<file path="src/rtl/rot_mem_pkg.sv">
// Shared types and constants for the rotating word-store scheduler.
// Imported by the arbiter, the bus interface and the top level.
package rot_mem_pkg;

  typedef enum logic [1:0] {
    IDLE = 2'd0,
    SEEK = 2'd1,
    RESP = 2'd2
  } state_e;

  localparam logic ID_A = 1'b0;
  localparam logic ID_B = 1'b1;

  function automatic int clog2(input int n);
    int r;
    r = 0;
    while ((1 << r) < n) r++;
    return r;
  endfunction

endpackage

</file>
<file path="src/rtl/rot_mem_sched_if.sv">
// Requester, response and store-control signals of the scheduler.
// The scheduler takes the slave side; requesters and the store the master.
interface rot_mem_sched_if #(
  parameter int WORD_COUNT = 32,
  parameter int DATA_W     = 8
);
  localparam int ADDR_W = rot_mem_pkg::clog2(WORD_COUNT);

  logic              a_valid;
  logic              a_ready;
  logic              a_write;
  logic [ADDR_W-1:0] a_addr;
  logic [DATA_W-1:0] a_wdata;
  logic              b_valid;
  logic              b_ready;
  logic              b_write;
  logic [ADDR_W-1:0] b_addr;
  logic [DATA_W-1:0] b_wdata;
  logic              rsp_valid;
  logic              rsp_id;
  logic [DATA_W-1:0] rsp_rdata;
  logic              rot_shift;
  logic              rot_write;
  logic [DATA_W-1:0] rot_wdata;
  logic [DATA_W-1:0] rot_head;
  logic [ADDR_W-1:0] head_ptr;

  modport slave (
    input  a_valid, a_write, a_addr, a_wdata,
    input  b_valid, b_write, b_addr, b_wdata,
    input  rot_head,
    output a_ready, b_ready,
    output rsp_valid, rsp_id, rsp_rdata,
    output rot_shift, rot_write, rot_wdata,
    output head_ptr
  );

  modport master (
    output a_valid, a_write, a_addr, a_wdata,
    output b_valid, b_write, b_addr, b_wdata,
    output rot_head,
    input  a_ready, b_ready,
    input  rsp_valid, rsp_id, rsp_rdata,
    input  rot_shift, rot_write, rot_wdata,
    input  head_ptr
  );

endinterface

</file>
<file path="src/rtl/rot_mem_sched_rr_arb2.sv">
// Two-way round-robin arbiter; a tie goes to the side not granted last.
// Grants are only issued while en_i is high.
module rr_arb2
  import rot_mem_pkg::*;
(
  input  logic       clk,
  input  logic       rst_n,
  input  logic       en_i,
  input  logic [1:0] req_i,
  output logic [1:0] gnt_o
);

  logic last_q;

  always_comb begin
    gnt_o = '0;
    if (en_i) begin
      unique case (req_i)
        2'b01:   gnt_o = 2'b01;
        2'b10:   gnt_o = 2'b10;
        2'b11:   gnt_o = (last_q == ID_A) ? 2'b10 : 2'b01;
        default: gnt_o = '0;
      endcase
    end
  end

  always_ff @(posedge clk or negedge rst_n) begin
    if (!rst_n) begin
      last_q <= ID_B;
    end else if (|gnt_o) begin
      last_q <= gnt_o[1] ? ID_B : ID_A;
    end
  end

endmodule

</file>
<file path="src/rtl/rot_mem_sched.sv">
// Scheduler turning random-access requests into shift/write sequences
// on a circular shift-register store, tracking the logical head address.
module rot_mem_sched
  import rot_mem_pkg::*;
#(
  parameter int WORD_COUNT = 32,
  parameter int DATA_W     = 8
) (
  input  logic           clk,
  input  logic           rst_n,
  rot_mem_sched_if.slave bus
);

  localparam int ADDR_W = clog2(WORD_COUNT);

  state_e            state_q;
  logic              id_q;
  logic              wr_q;
  logic [ADDR_W-1:0] addr_q;
  logic [DATA_W-1:0] wdata_q;
  logic [ADDR_W-1:0] head_q, head_d;
  logic              rsp_q;
  logic              rsp_id_q;
  logic [DATA_W-1:0] rdata_q;

  logic [1:0] gnt;
  logic       idle;
  logic       hit;
  logic       shift;
  logic       wr_now;

  assign idle   = (state_q == IDLE);
  assign hit    = (head_q == addr_q);
  assign shift  = (state_q == SEEK) && (!hit || wr_q);
  assign wr_now = (state_q == SEEK) && hit && wr_q;
  assign head_d = shift ? head_q + ADDR_W'(1) : head_q;

  rr_arb2 u_arb (
    .clk   (clk),
    .rst_n (rst_n),
    .en_i  (idle),
    .req_i ({bus.b_valid, bus.a_valid}),
    .gnt_o (gnt)
  );

  assign bus.a_ready   = gnt[0];
  assign bus.b_ready   = gnt[1];
  assign bus.rot_shift = shift;
  assign bus.rot_write = wr_now;
  assign bus.rot_wdata = wr_now ? wdata_q : '0;
  assign bus.head_ptr  = head_q;
  assign bus.rsp_valid = rsp_q;
  assign bus.rsp_id    = rsp_id_q;
  assign bus.rsp_rdata = rdata_q;

  always_ff @(posedge clk or negedge rst_n) begin
    if (!rst_n) begin
      state_q  <= IDLE;
      id_q     <= ID_A;
      wr_q     <= 1'b0;
      addr_q   <= '0;
      wdata_q  <= '0;
      head_q   <= '0;
      rsp_q    <= 1'b0;
      rsp_id_q <= 1'b0;
      rdata_q  <= '0;
    end else begin
      head_q   <= head_d;
      rsp_q    <= 1'b0;
      rsp_id_q <= 1'b0;
      rdata_q  <= '0;
      unique case (state_q)
        IDLE: begin
          if (|gnt) begin
            id_q    <= gnt[1] ? ID_B : ID_A;
            wr_q    <= gnt[1] ? bus.b_write : bus.a_write;
            addr_q  <= gnt[1] ? bus.b_addr  : bus.a_addr;
            wdata_q <= gnt[1] ? bus.b_wdata : bus.a_wdata;
            state_q <= SEEK;
          end
        end
        SEEK: begin
          // A write hit still shifts: the new word replaces the leaving head.
          if (hit) begin
            rsp_q    <= 1'b1;
            rsp_id_q <= id_q;
            rdata_q  <= wr_q ? '0 : bus.rot_head;
            state_q  <= RESP;
          end
        end
        RESP: state_q <= IDLE;
        default: state_q <= IDLE;
      endcase
    end
  end

endmodule
</file>
<file path="src/flat_wrapper.sv">
// flat-port wrapper written by rule: the top's interface ports become plain ports
module rot_mem_sched_flat import rot_mem_pkg::*;
#(
  parameter int WORD_COUNT = 32,
  parameter int DATA_W     = 8
)
  (clk, rst_n, bus_a_valid, bus_a_write, bus_a_addr, bus_a_wdata, bus_b_valid, bus_b_write, bus_b_addr, bus_b_wdata, bus_rot_head, bus_a_ready, bus_b_ready, bus_rsp_valid, bus_rsp_id, bus_rsp_rdata, bus_rot_shift, bus_rot_write, bus_rot_wdata, bus_head_ptr);
  rot_mem_sched_if #(.WORD_COUNT(WORD_COUNT), .DATA_W(DATA_W)) bus_i ();
  input  logic clk;
  input  logic rst_n;
  input wire logic [$bits(bus_i.a_valid)-1:0] bus_a_valid;
  input wire logic [$bits(bus_i.a_write)-1:0] bus_a_write;
  input wire logic [$bits(bus_i.a_addr)-1:0] bus_a_addr;
  input wire logic [$bits(bus_i.a_wdata)-1:0] bus_a_wdata;
  input wire logic [$bits(bus_i.b_valid)-1:0] bus_b_valid;
  input wire logic [$bits(bus_i.b_write)-1:0] bus_b_write;
  input wire logic [$bits(bus_i.b_addr)-1:0] bus_b_addr;
  input wire logic [$bits(bus_i.b_wdata)-1:0] bus_b_wdata;
  input wire logic [$bits(bus_i.rot_head)-1:0] bus_rot_head;
  output wire logic [$bits(bus_i.a_ready)-1:0] bus_a_ready;
  output wire logic [$bits(bus_i.b_ready)-1:0] bus_b_ready;
  output wire logic [$bits(bus_i.rsp_valid)-1:0] bus_rsp_valid;
  output wire logic [$bits(bus_i.rsp_id)-1:0] bus_rsp_id;
  output wire logic [$bits(bus_i.rsp_rdata)-1:0] bus_rsp_rdata;
  output wire logic [$bits(bus_i.rot_shift)-1:0] bus_rot_shift;
  output wire logic [$bits(bus_i.rot_write)-1:0] bus_rot_write;
  output wire logic [$bits(bus_i.rot_wdata)-1:0] bus_rot_wdata;
  output wire logic [$bits(bus_i.head_ptr)-1:0] bus_head_ptr;
  assign bus_i.a_valid = bus_a_valid;
  assign bus_i.a_write = bus_a_write;
  assign bus_i.a_addr = bus_a_addr;
  assign bus_i.a_wdata = bus_a_wdata;
  assign bus_i.b_valid = bus_b_valid;
  assign bus_i.b_write = bus_b_write;
  assign bus_i.b_addr = bus_b_addr;
  assign bus_i.b_wdata = bus_b_wdata;
  assign bus_i.rot_head = bus_rot_head;
  assign bus_a_ready = bus_i.a_ready;
  assign bus_b_ready = bus_i.b_ready;
  assign bus_rsp_valid = bus_i.rsp_valid;
  assign bus_rsp_id = bus_i.rsp_id;
  assign bus_rsp_rdata = bus_i.rsp_rdata;
  assign bus_rot_shift = bus_i.rot_shift;
  assign bus_rot_write = bus_i.rot_write;
  assign bus_rot_wdata = bus_i.rot_wdata;
  assign bus_head_ptr = bus_i.head_ptr;
  rot_mem_sched #(.WORD_COUNT(WORD_COUNT), .DATA_W(DATA_W)) u_core (.clk(clk), .rst_n(rst_n), .bus(bus_i));
endmodule
</file>
<file path="config.mk">
export PLATFORM = asap7
export DESIGN_NAME = rot_mem_sched_flat
export DESIGN_NICKNAME = d
export VERILOG_FILES = /design/src/rtl/rot_mem_pkg.sv /design/src/rtl/rot_mem_sched_if.sv /design/src/rtl/rot_mem_sched_rr_arb2.sv /design/src/rtl/rot_mem_sched.sv /design/src/flat_wrapper.sv
export SDC_FILE = /design/constraint.sdc
export NUM_CORES = 1
export LEC_CHECK = 0
export BUFFER_PORTS_ARGS = -buffer_cell BUFx2_ASAP7_75t_R
export CAP_MARGIN = 20
export CORE_MARGIN = 2
export CORE_UTILIZATION = 30
export CORNER = BC
export DETAILED_ROUTE_END_ITERATION = 12
export PLACE_DENSITY = 0.52
export SLEW_MARGIN = 30
export SYNTH_ARGS = -nofsm -noshare
export SYNTH_HDL_FRONTEND = slang
export SYNTH_HIERARCHICAL = 1
export SYNTH_MINIMUM_KEEP_SIZE = 0
export SYNTH_SLANG_ARGS = --single-unit
</file>
<file path="constraint.sdc">
# times in ps, capacitances in fF
create_clock -name clk -period 268 [get_ports clk]
set_input_delay 13.4 -clock clk [delete_from_list [all_inputs] [get_ports clk]]
set_output_delay 13.4 -clock clk [all_outputs]
set_load 2 [all_outputs]
</file>
# Yosys cells after proc, flatten, opt, wreduce, memory -nomap -nowiden
# Index checks and enable logic that the tools add are counted.
[totals]
register_bits = 33
in_bits = 40
output_inout_bits = 27
word_cells = 45
[classes]
n_addsub = 1
n_eq_ne = 7
mux = 18
n_reduce_logical = 9
[ops]
columns = ["cell", "n"]
rows = [
  ["8-bit 2-to-1 mux", 5],
  ["2-bit 2-to-1 mux", 4],
  ["1-bit 2-to-1 mux", 6],
  ["2-bit case mux with 3 select lines", 1],
  ["5-bit by 1-bit adder with 5-bit output (second input constant)", 1],
  ["5-bit equality test", 1],
  ["5-bit 2-to-1 mux", 1],
  ["2-bit by 1-bit equality test with 1-bit output (second input constant)", 2],
  ["2-bit equality test (second input constant)", 2],
  ["2-bit case mux with 2 select lines", 1],
  ["2-bit AND reduction", 2],
  ["1-bit logical AND", 3],
  ["2-bit logical NOT", 1],
  ["2-bit by 1-bit inequality test with 1-bit output (second input constant)", 1],
  ["2-bit inequality test (second input constant)", 1],
  ["2-bit OR reduction", 1],
  ["1-bit logical NOT", 1],
  ["1-bit logical OR", 1],
]

# Depth between registers and ports, before layout
# Gate-level depths: netlist (run 1).
[logic_depth]
ltp_word = 6
ltp_mapped = 6

# By module
# Netlist (run 1), hierarchy kept.
[by_module_without_submodules]
columns = ["module", "instances", "cells_each", "area_each_um2"]
rows = [
  ["rot_mem_sched", 1, 164, 25.209],
  ["rr_arb2", 1, 9, 1.064],
]

# Worst setup path before layout (run 1)
# OpenSTA, ideal clock, no wires.
[synth_timing]
path_type = "reg-to-reg"
from = "register u_core.state_q[1]"
to = "register u_core.state_q[0]"
arrival_ps = 213.8
t_required_ps = 261.1
path_slack_ps = 47.3
path_stages_with_launch = 7
path_buffers = 2
cell_sequence = "DFFASRHQNx1 > AND2x2 > OA211x2 > BUFx2 > OAI21x1 > BUFx2 > OAI21x1"
[synth_via]
elab_chain_len = 5
elab_cells_between_ends = 8
classes_between = "eq/ne: 3; mux: 2; reduce/logical: 3"
[synth_rtl]
columns = ["item", "line_no", "rtl"]
rows = [
  ["from (decl)", "rot_mem_sched.sv:16", "state_e state_q;"],
  ["from (signal assigned)", "rot_mem_sched.sv:58", "state_q <= IDLE;"],
  ["from (signal assigned)", "rot_mem_sched.sv:79", "state_q <= SEEK;"],
  ["from (signal assigned)", "rot_mem_sched.sv:88", "state_q <= RESP;"],
  ["2-bit logical NOT", "rot_mem_sched.sv:32", "assign idle = (state_q == IDLE);"],
  ["via u_core.idle", "rot_mem_sched.sv:27", "logic idle;"],
  ["2-bit 2-to-1 mux", "rot_mem_sched_rr_arb2.sv:17", "if (en_i) begin"],
  ["via bus_b_ready", "flat_wrapper.sv:21", "output wire logic [$bits(bus_i.b_ready)-1:0] bus_b_ready;"],
  ["2-bit OR reduction", "rot_mem_sched.sv:74", "if (|gnt) begin"],
  ["2-bit inequality test (no source line)", "--", ""],
  ["2-bit AND reduction (no source line)", "--", ""],
]
# The timed path passes the listed nets, and every way through them passes these cells.
# A chain may end at the register's enable or synchronous reset.

# Final worst setup path (run 1)
[layout_timing]
from = "register u_core.head_q[0] (netlist: u_core/bus.head_ptr[0])"
to = "output bus_rot_wdata[6]"
[layout_via]
elab_chain_len = 4
[layout_rtl]
columns = ["item", "line_no", "rtl"]
rows = [
  ["from (decl)", "rot_mem_sched.sv:21", "logic [ADDR_W-1:0] head_q, head_d;"],
  ["from (signal assigned)", "rot_mem_sched.sv:63", "head_q <= '0;"],
  ["from (signal assigned)", "rot_mem_sched.sv:68", "head_q <= head_d;"],
  ["5-bit equality test", "rot_mem_sched.sv:33", "assign hit = (head_q == addr_q);"],
  ["1-bit logical AND (2 in series)", "rot_mem_sched.sv:35", "assign wr_now = (state_q == SEEK) && hit && wr_q;"],
  ["8-bit 2-to-1 mux", "rot_mem_sched.sv:50", "assign bus.rot_wdata = wr_now ? wdata_q : '0;"],
  ["to (decl)", "flat_wrapper.sv:27", "output wire logic [$bits(bus_i.rot_wdata)-1:0] bus_rot_wdata;"],
]
# No other way between the ends.

==> results.py, run 1 <==
metrics = {
    "worst_setup_path": {
        "setup.worst_path.end_class": "output port",
        "path_max_fanout": 12,
        "cp_cell_sequence": "XNOR2x1 -> AND5x2 -> NAND2x2 -> NOR3x1 -> BUFx2",
        "worstSetupPathType": "register to output port",
        "crit_buf_inv": 1,
        "critPathMaxStageDelay_ps": 65,
        "crit_slowest_cell": "DFFASRHQNx1",
        "arrival_ps": 238,
        "crit_required_ps": 255,
        "path_delay_family": "simple AND/OR/NAND/NOR gates",
        "critPathLaunchType": "register",
    },
    "placement": {
        "dp_hpwl_um": 474,
        "placed_area_um2": 33.7,
        "globalplace.congestion": 0.540,
        "port_buffers": 66,
    },
    "power": {
        "p_leak_nw": 18.8,
        "ir_drop_mv": 4.69,
        "pwr_density_cell_nw_per_um2": 23200,
    },
    "timing": {
        "rsz0062_at_grt": "false",
        "setup-tns-final_ps": 0,
        "whs_ps": 0.761,
        "fmax_ghz": 3.98,
        "fin_crit_sh": 0.938,
        "relSlewSlack": 0.619,
        "hold_viol": 0,
        "tightest_slew_ps": 122,
        "fin_worst_skew_ps": 3.66,
        "setup_viol": 0,
        "finalCriticalPeriod_ps": 251,
        "maxSlewViolCount": 0,
    },
    "cells_and_area": {
        "layout-drive-gt1-share": 0.505,
        "postLayoutCellArea_um2": 37.8,
        "syn_to_final_growth_pct": 44.0,
        "diodes": 0,
        "mostFrequentLayoutCells": "115 x BUFx2, 33 x INVx1, 33 x DFFASRHQNx1, 33 x TIEHIx1, 17 x AOI21x1",
        "fin_nets": 354,
        "mostFrequentLayoutCell": "BUFx2",
    },
    "cts": {
        "cts_buffers": 5,
        "clk_latency_ps": 38,
        "cts_root_buf": "BUFx2",
        "postCtsResizedCells": 0,
        "clockBufferDepth": 2,
        "htreeDepth": 2,
        "clkSinkCount": 33,
        "cts_tree": "done",
        "clkTransAtPathRegs_ps": 24,
    },
    "detailed_routing": {
        "ant_nets": 0,
        "vias_per_cell": 5.14,
        "drt-total-wl_um": 599,
        "routed-via-count": 1970,
        "drtIter0Drc": 39,
        "first_pass_iters": 2,
        "wire_per_inst_um": 1.56,
        "drcViolationCount": 0,
    },
    "logic_synthesis": {
        "seq_area_frac_synth": 0.476,
        "synth-main-ff-cell": "DFFASRHQNx1",
        "synthCells": 173,
        "avgSynthCellArea_um2": 0.152,
        "syn_area_um2": 26.3,
        "async_flop_share": 1.00,
        "ys_ff_latch": 33,
        "synth-warning-count": 34,
        "yosysUniqueCellTypes": 27,
    },
    "floorplan": {
        "fp.coreArea_um2": 85.3,
        "die_x_um": 13.4,
        "std_cell_rows": 34,
        "start_util": 0.308,
        "pin_count": 67,
        "dieHeight_um": 13.4,
        "die_area_um2": 178,
    },
    "outcome": {
        "status": "completed",
    },
    "global_routing": {
        "grt_pass1_vias": 1913,
        "grtUsageTotal": 0.0412,
        "grt_pass1_wl_um": 963,
        "grt_max_degree": 34,
        "gr-total-overflow": 0,
    },
    "flow_run": {
        "drv_cap": 0,
    },
    "worst_hold_path": {
        "hold_class": "input port to async pin",
    },
}
==> report_power, final <==
part	internal, W	switching, W
Clock	0.0000836	0.0000634
Combinational	0.000203	0.000182
Sequential	0.000262	0.0000852
Total	0.000548	0.000331
==> stage by stage <==
stage,power [W],worst slack (ps),utilization,instances
global placement,0.000719,59.8,0.395,331
detailed placement,0.000721,59.2,0.395,331
finish,0.000879,16.7,0.444,383
floorplan,0.000656,47.3,-,204
CTS,0.000885,17.2,0.442,381
global route,0.000914,7.40,0.444,383
==> state kept, by name, indices dropped and copies added (netlist names) <==
signal and flops:
u_core/state_q 2, u_core/wr_q 1, u_core/addr_q 5, u_core/bus.rsp_rdata 8, u_core/id_q 1, u_core/bus.rsp_valid 1
u_core/wdata_q 8, u_core/bus.head_ptr 5, u_core/u_arb/last_q 1, u_core/bus.rsp_id 1
==> logic make-up (layout without fill, tap and decap cells) <==
logic type	after synthesis	after routing	share of synthesized area
AOI/OAI and AO/OA	40	40	0.175
DFF	33	33	0.476
other	2	33	0.00333
xor gates and xnor gates	10	10	0.0622
buffers and inverters	43	154	0.0943
and+or+nand+nor	45	45	0.189
==> worst register-to-register path: stages (launching register included) <==
cell and delay [ps]:
DFFASRHQNx1 53, AND2x2 29, OA211x2 36, BUFx3 32, OA211x2 39, BUFx2 15
AOI21x1 8
==> per-layer routing <==
| metal | vias to the layer above | wire length, µm | share of wire | track usage |
|---|---|---|---|---|
| M5 | 0 | 34 | 0.057 | 0.0198 |
| M3 | 84 | 265 | 0.44 | 0.0775 |
| M1 | 805 | - | - | - |
| M2 | 1049 | 251 | 0.42 | 0.0857 |
| M7 | - | 0 | 0 | 0 |
| M4 | 32 | 47 | 0.078 | 0.0193 |
| M6 | 0 | 0 | 0 | 0 |
==> layout make-up <==
| type | count | area [µm²] |
|---|---|---|
| tap | 68 | 1.98 |
| inverter | 34 | 1.56 |
| tie | 33 | 1.44 |
| clock buffer | 8 | 0.948 |
| timing repair buffer | 112 | 8.19 |
| sequential | 33 | 12.5 |
| multi-input combinational | 95 | 11.2 |
| fill | 474 | 47.4 |
==> cell usage after synthesis (2+ instances only) <==
library cell	count	area, µm²
DFFASRHQNx1	33	12.5
INVx1	33	1.44
AOI21x1	17	1.98
NAND2x1	16	1.40
OA211x2	15	1.75
AND3x2	9	0.919
NOR3x1	8	1.28
XNOR2x2	8	1.28
BUFx2	7	0.510
AO21x1	4	0.350
AND2x2	2	0.175
NOR2x1	2	0.175
OAI21x1	2	0.233
OR4x1	2	0.204
TIEHIx1	2	0.0875
XNOR2x1	2	0.350
==> final timing paths <==
kind,slack [ps],end,start,depth (start not counted)
worst max-delay path,17,bus_rot_wdata[6],u_core/bus.head_ptr[0],5
worst min-delay path,0.8,u_core/addr_q[3],rst_n,2
worst max register to register,43,u_core/addr_q[1],u_core/state_q[1],6
worst min register to register,41,u_core/wdata_q[7],u_core/wdata_q[7],1
max in group asynchronous,218,u_core/u_arb/last_q,rst_n,2
min in group clk,2,u_core/wr_q,bus_b_write,4
==> repair_timing <==
item	CTS	global route
setup buffers	0	0
hold endpoints to repair	55	2
hold buffers	42	2
No activity file was read; power rests on OpenSTA's default activity.
==> inputs of run 2 (changes only) <==
--- a/config.mk
+++ b/config.mk
@@ -11,10 +11,9 @@
 export CORE_UTILIZATION = 30
 export CORNER = BC
 export DETAILED_ROUTE_END_ITERATION = 12
-export PLACE_DENSITY = 0.52
+export PLACE_DENSITY = 0.53
+export SETUP_SLACK_MARGIN = 20.0
 export SLEW_MARGIN = 30
 export SYNTH_ARGS = -nofsm -noshare
 export SYNTH_HDL_FRONTEND = slang
-export SYNTH_HIERARCHICAL = 1
-export SYNTH_MINIMUM_KEEP_SIZE = 0
 export SYNTH_SLANG_ARGS = --single-unit
==> results.py, run 2 <==
metrics = {
    "detailed_routing": {
        "drtIter0Drc": 19,
        "ant_nets": 0,
        "routed-via-count": 1963,
        "wire_per_inst_um": 1.61,
        "drt-total-wl_um": 615,
        "vias_per_cell": 5.15,
        "first_pass_iters": 3,
        "drcViolationCount": 0,
    },
    "logic_synthesis": {
        "synth.largest_area_cell": "DFFASRHQNx1",
        "yosys-top-cells-area": "DFFASRHQNx1 51%, OA22x2 7.7%, NOR2x1 6.1%, AO21x1 5.0%, INVx1 4.3%",
        "synth-main-ff-cell": "DFFASRHQNx1",
        "synth_xor_xnor_area_share": 0.0458,
        "synth-warning-count": 1,
        "yosysUniqueCellTypes": 25,
        "synthCells": 166,
        "synth_comb_area_leader": "simple AND/OR/NAND/NOR gates",
        "synth_adder_area_share": 0,
        "yosys.area_share.simple": 0.182,
        "yosys.area.top_type_share": 0.511,
        "ys_top_cells_by_count": "33 x DFFASRHQNx1, 24 x INVx1, 17 x NOR2x1",
        "yosysMostFrequentCell": "DFFASRHQNx1",
        "ys_ff_latch": 33,
        "seq_area_frac_synth": 0.511,
        "synth_compound_gate_area_share": 0.168,
        "syn_area_um2": 24.5,
        "async_flop_share": 1.00,
        "avgSynthCellArea_um2": 0.148,
    },
    "placement": {
        "placed_area_um2": 32.3,
        "dp_hpwl_um": 444,
        "port_buffers": 66,
        "globalplace.congestion": 0.519,
    },
    "global_routing": {
        "grt_pass1_wl_um": 945,
        "gr-total-overflow": 0,
        "grtUsagem4": 0.0332,
        "grt_max_degree": 34,
        "grtUsageTotal": 0.0441,
        "gr-max-usage-layer": "M2",
        "use_m2": 0.0903,
        "grt_pass1_vias": 1897,
        "grt.m3_usage": 0.0801,
    },
    "floorplan": {
        "die_area_um2": 170,
        "fp.coreArea_um2": 77.4,
        "dieHeight_um": 13.0,
        "pin_count": 67,
        "start_util": 0.316,
        "die_x_um": 13.0,
        "std_cell_rows": 32,
    },
    "outcome": {
        "status": "completed",
    },
    "timing": {
        "fin_crit_sh": 0.889,
        "tightest_slew_ps": 111,
        "fmax_ghz": 4.20,
        "relSlewSlack": 0.654,
        "fin_worst_skew_ps": 2.85,
        "hold_viol": 0,
        "setup_viol": 0,
        "finalCriticalPeriod_ps": 238,
        "setup-tns-final_ps": 0,
        "maxSlewViolCount": 0,
        "rsz0062_at_grt": "false",
    },
    "cells_and_area": {
        "mostFrequentLayoutCells": "117 x BUFx2, 33 x DFFASRHQNx1, 33 x TIEHIx1",
        "fin_nets": 358,
        "postLayoutCellArea_um2": 36.7,
        "layout-drive-gt1-share": 0.530,
        "diodes": 0,
        "mostFrequentLayoutCell": "BUFx2",
        "fin_util": 0.473,
        "syn_to_final_growth_pct": 49.6,
    },
    "power": {
        "comb_power_share": 0.516,
        "clockPowerShare": 0.119,
        "swShare": 0.355,
        "pwr_density_cell_nw_per_um2": 25000,
        "ir_drop_mv": 4.29,
        "p_int_w": 0.000592,
        "p_seq_frac": 0.365,
        "p_leak_nw": 18.2,
        "p_sw_w": 0.000325,
    },
    "cts": {
        "cts_buffers": 5,
        "postCtsResizedCells": 0,
        "clkTransAtPathRegs_ps": 22,
        "cts_root_buf": "BUFx2",
        "clkSinkCount": 33,
        "cts_tree": "done",
        "htreeDepth": 2,
        "clockBufferDepth": 2,
        "clk_latency_ps": 37,
    },
    "flow_run": {
        "drv_cap": 0,
    },
    "worst_setup_path": {
        "path_max_fanout": 5,
        "crit_required_ps": 255,
        "worstSetupPathType": "register to output port",
        "setup.worst_path.end_class": "output port",
        "reg2reg_depth": 7,
        "critPathLaunchType": "register",
        "arrival_ps": 225,
    },
    "worst_hold_path": {
        "hold_depth": 3,
        "hold_class": "input port to register",
    },
}
[run 2: changes by cell type after synthesis, moves of 4 or more]
cell,before,now
AO21x1,4,14
OR3x1,1,9
XNOR2x2,8,4
INVx2,0,9
OA22x2,0,13
AND3x1,1,7
INVx1,33,24
NOR3x1,8,0
NOR2x1,2,17
AOI21x1,17,1
AND2x2,2,8
OA211x2,15,1
AND3x2,9,0
NAND2x1,16,4
[run 2: kinds of logic after synthesis]
kind of cell    after synthesis
compound gates               35
other cells                   1
xor+xnor                      7
buf+inv                      41
simple gates                 49
flops                        33
[run 2: repair_timing]
item / 4_1_cts / 5_1_grt
endpoints found under the setup margin: 8 / 9
cloned: 0 / 1
endpoints found under the hold margin: 55 / 0
pin swaps: 1 / 1
setup buffers: 4 / 0
hold buffers: 46 / 0
[run 2: through the flow]
stage | cells | hold slack, ps | total power [W] | setup WS [ps]
global placement | 324 | 25.2 | 0.000783 | 52.1
detailed placement | 324 | 25.3 | 0.000785 | 49.2
global route | 381 | 0.517 | 0.000956 | 20.4
finish | 381 | 2.19 | 0.000917 | 29.7
floorplan | 198 | -12.4 | 0.000701 | 68.3
CTS | 380 | 1.77 | 0.000918 | 20.6
[run 2: layout make-up]
type / instances / area [µm²]
clock buffer: 6 / 0.598
fill: 462 / 40.8
inverter: 33 / 1.57
multi-input combinational: 92 / 9.80
sequential: 33 / 12.5
tap: 64 / 1.87
tie: 33 / 1.44
timing repair buffer: 120 / 8.86
[run 2: path summary, 6_finish.rpt]
check	start	endpoint	slack, ps
min in group asynchronous	rst_n	u_core.bus.rsp_rdata[6]	6
max in group asynchronous	rst_n	u_core.u_arb.last_q	215
max	u_core.bus.head_ptr[4]	bus_rot_wdata[2]	30
max reg2reg	u_core.bus.head_ptr[4]	u_core.bus.rsp_rdata[2]	54
min reg2reg	u_core.id_q	u_core.id_q	41
min	bus_a_wdata[5]	u_core.wdata_q[5]	2
[run 2: routing by layer]
| metal | part of all wire | vias up | routed length, µm |
|---|---|---|---|
| M4 | 0.13 | 31 | 80 |
| M3 | 0.42 | 92 | 261 |
| M7 | 0 | - | 0 |
| M1 | - | 802 | - |
| M6 | 0 | 0 | 0 |
| M2 | 0.39 | 1038 | 237 |
| M5 | 0.059 | 0 | 36 |
[run 2: power groups by stage]
stage / registers (W) / logic, W / clock network [W]
final: 0.000335 / 0.000473 / 0.000109
after global routing: 0.000340 / 0.000498 / 0.000117
after CTS: 0.000336 / 0.000470 / 0.000112
after detailed placement: 0.000343 / 0.000441 / 0
after global placement: 0.000343 / 0.000440 / 0
after floorplan: 0.000337 / 0.000364 / 0
[run 2: critical path, stage by stage, from the launching register on]
cell         delay (ps)
DFFASRHQNx1          52
XOR2x2               23
AO221x1              29
OR4x2                38
OR3x1                25
INVx2                 5
BUFx2                14
==> inputs of run 3 (changes only) <==
--- a/config.mk
+++ b/config.mk
@@ -8,10 +8,10 @@
 export BUFFER_PORTS_ARGS = -buffer_cell BUFx2_ASAP7_75t_R
 export CAP_MARGIN = 20
 export CORE_MARGIN = 2
-export CORE_UTILIZATION = 30
+export CORE_UTILIZATION = 35
 export CORNER = BC
 export DETAILED_ROUTE_END_ITERATION = 12
-export PLACE_DENSITY = 0.53
+export PLACE_DENSITY = 0.71
 export SETUP_SLACK_MARGIN = 20.0
 export SLEW_MARGIN = 30
 export SYNTH_ARGS = -nofsm -noshare
==> results.py, run 3 (synthesis gave the netlist of run 2 again) <==
metrics = {
    "cts": {
        "cts_tree": "done",
        "cts_buffers": 5,
        "clk_latency_ps": 37,
        "clkSinkCount": 33,
        "htreeDepth": 2,
        "cts_root_buf": "BUFx2",
        "clkTransAtPathRegs_ps": 23,
        "clockBufferDepth": 2,
    },
    "placement": {
        "globalplace.congestion": 0.549,
        "placed_area_um2": 32.2,
        "port_buffers": 66,
        "dpl_worst_slack_ps": 48.8,
        "dp_hpwl_um": 450,
    },
    "detailed_routing": {
        "drcViolationCount": 0,
        "wl_m3_um": 282,
        "drtIter0Drc": 25,
        "wl_m4_um": 86,
        "m2_length_um": 217,
        "drt-total-wl_um": 634,
        "routed-via-count": 2090,
        "first_pass_iters": 4,
        "ant_nets": 0,
        "vias_per_cell": 5.44,
        "wire_per_inst_um": 1.65,
    },
    "cells_and_area": {
        "mostFrequentLayoutCell": "BUFx2",
        "fin_util": 0.558,
        "fin_nets": 363,
        "nFillCells": 383,
        "syn_to_final_growth_pct": 52.3,
        "postLayoutCellArea_um2": 37.3,
        "layout-drive-gt1-share": 0.543,
        "mostFrequentLayoutCells": "121 x BUFx2, 33 x DFFASRHQNx1, 33 x TIEHIx1",
        "diodes": 0,
    },
    "floorplan": {
        "pin_count": 67,
        "start_util": 0.366,
        "fp.coreArea_um2": 66.9,
        "std_cell_rows": 30,
        "die_area_um2": 153,
        "dieHeight_um": 12.4,
        "die_x_um": 12.4,
    },
    "flow_run": {
        "drv_cap": 0,
    },
    "power": {
        "p_int_w": 0.000630,
        "swShare": 0.349,
        "clockPowerShare": 0.149,
        "p_seq_frac": 0.345,
        "pwr_density_cell_nw_per_um2": 26000,
        "ir_drop_mv": 4.92,
        "comb_power_share": 0.506,
        "p_leak_nw": 18.9,
        "p_sw_w": 0.000338,
        "p_total_w": 0.000968,
    },
    "worst_setup_path": {
        "path_depth": 6,
        "path_delay_family": "simple AND/OR/NAND/NOR gates",
        "arrival_ps": 227,
        "crit_required_ps": 255,
        "reg2reg_depth": 6,
        "crit_slowest_cell": "DFFASRHQNx1",
        "worstSetupPathType": "register to output port",
        "crit_buf_inv": 2,
        "critPathLaunchType": "register",
        "path_max_fanout": 6,
        "setup.worst_path.end_class": "output port",
        "cp_cell_sequence": "XOR2x2 -> AO221x1 -> OR4x2 -> OR3x1 -> INVx2 -> BUFx2",
        "critPathMaxStageDelay_ps": 50,
    },
    "worst_hold_path": {
        "hold_class": "input port to register",
        "hold_depth": 3,
    },
    "timing": {
        "fin_crit_sh": 0.896,
        "rsz0062_at_grt": "true",
        "hold_viol": 0,
        "tightest_slew_ps": 111,
        "relSlewSlack": 0.654,
        "setup_viol": 0,
        "timing.final.ws_setup_ps": 27.9,
        "fin_worst_skew_ps": 2.79,
        "maxSlewViolCount": 0,
        "fmax_ghz": 4.17,
        "finalCriticalPeriod_ps": 240,
        "setup-tns-final_ps": 0,
    },
    "global_routing": {
        "grtUsageTotal": 0.0494,
        "gr-total-overflow": 0,
        "grt_pass1_vias": 2015,
        "grt_max_degree": 34,
        "grt_pass1_wl_um": 961,
    },
    "outcome": {
        "status": "completed",
    },
}
[run 3: cell types whose count changed in the layout (fill, tap and decap cells not counted)]
cell	before	now
BUFx6f	0	1
INVx1	24	23
BUFx2	117	121
BUFx12	1	2
BUFx3	8	9
INVx2	9	10
[run 3: area by class of cell]
class                           count  area [µm²]  area share
Inverter                           33        1.59      0.0426
Timing Repair Buffer              125        9.32       0.250
Sequential cell                    33        12.5       0.335
Multi-Input combinational cell     92        9.80       0.263
Tie cell                           33        1.44      0.0387
Clock buffer                        8       0.904      0.0242
Tap cell                           60        1.75      0.0469
[run 3: path summary, 6_finish.rpt]
| path | from | end | slack [ps] |
|---|---|---|---|
| min in group asynchronous | rst_n | u_core.bus.head_ptr[3] | 4 |
| worst max-delay path | u_core.addr_q[1] | bus_rot_wdata[1] | 28 |
| worst min-delay path | bus_a_wdata[6] | u_core.wdata_q[6] | 3 |
| worst max register to register | u_core.addr_q[1] | u_core.bus.rsp_rdata[1] | 62 |
| max in group asynchronous | rst_n | u_core.u_arb.last_q | 218 |
| worst min register to register | u_core.id_q | u_core.id_q | 40 |
[run 3: tightest hold or removal path, delay by kind of cell]
family | cells | cell delay (ps)
AO/OA/AOI/OAI | 2 | 31
buffers and inverters | 1 | 10
[run 3: timing repair]
| item | in CTS | in global routing |
|---|---|---|
| hold endpoints to repair | 55 | 4 |
| resized for setup | 0 | 1 |
| setup buffers | 5 | 1 |
| cloned | 0 | 1 |
| pin swaps | 1 | 1 |
| endpoints found under the setup margin | 8 | 10 |
| hold buffers | 45 | 4 |
[run 3: power by group through the flow]
stage          Combinational [W]  Clock [W]  Sequential [W]
4_1_cts                 0.000477   0.000147        0.000335
6_report                0.000490   0.000144        0.000334
3_5_place_dp            0.000442          0        0.000345
5_1_grt                 0.000512   0.000152        0.000339
3_3_place_gp            0.000439          0        0.000344
2_1_floorplan           0.000364          0        0.000337
[run 3: metal layers]
metal	up-vias	part of all wire	global-route usage
M1	814	-	-
M2	1104	0.34	0.0925
M3	133	0.44	0.0974
M4	39	0.14	0.0314
M5	0	0.076	0.0217
M6	0	0	0
M7	-	0	0
[run 3: metrics by stage]
step	hold slack (ps)	std cells
2_1_floorplan	-12.4	198
3_3_place_gp	24.9	320
3_5_place_dp	25.1	320
5_1_grt	0.106	384
4_1_cts	0.151	378
6_report	2.68	384
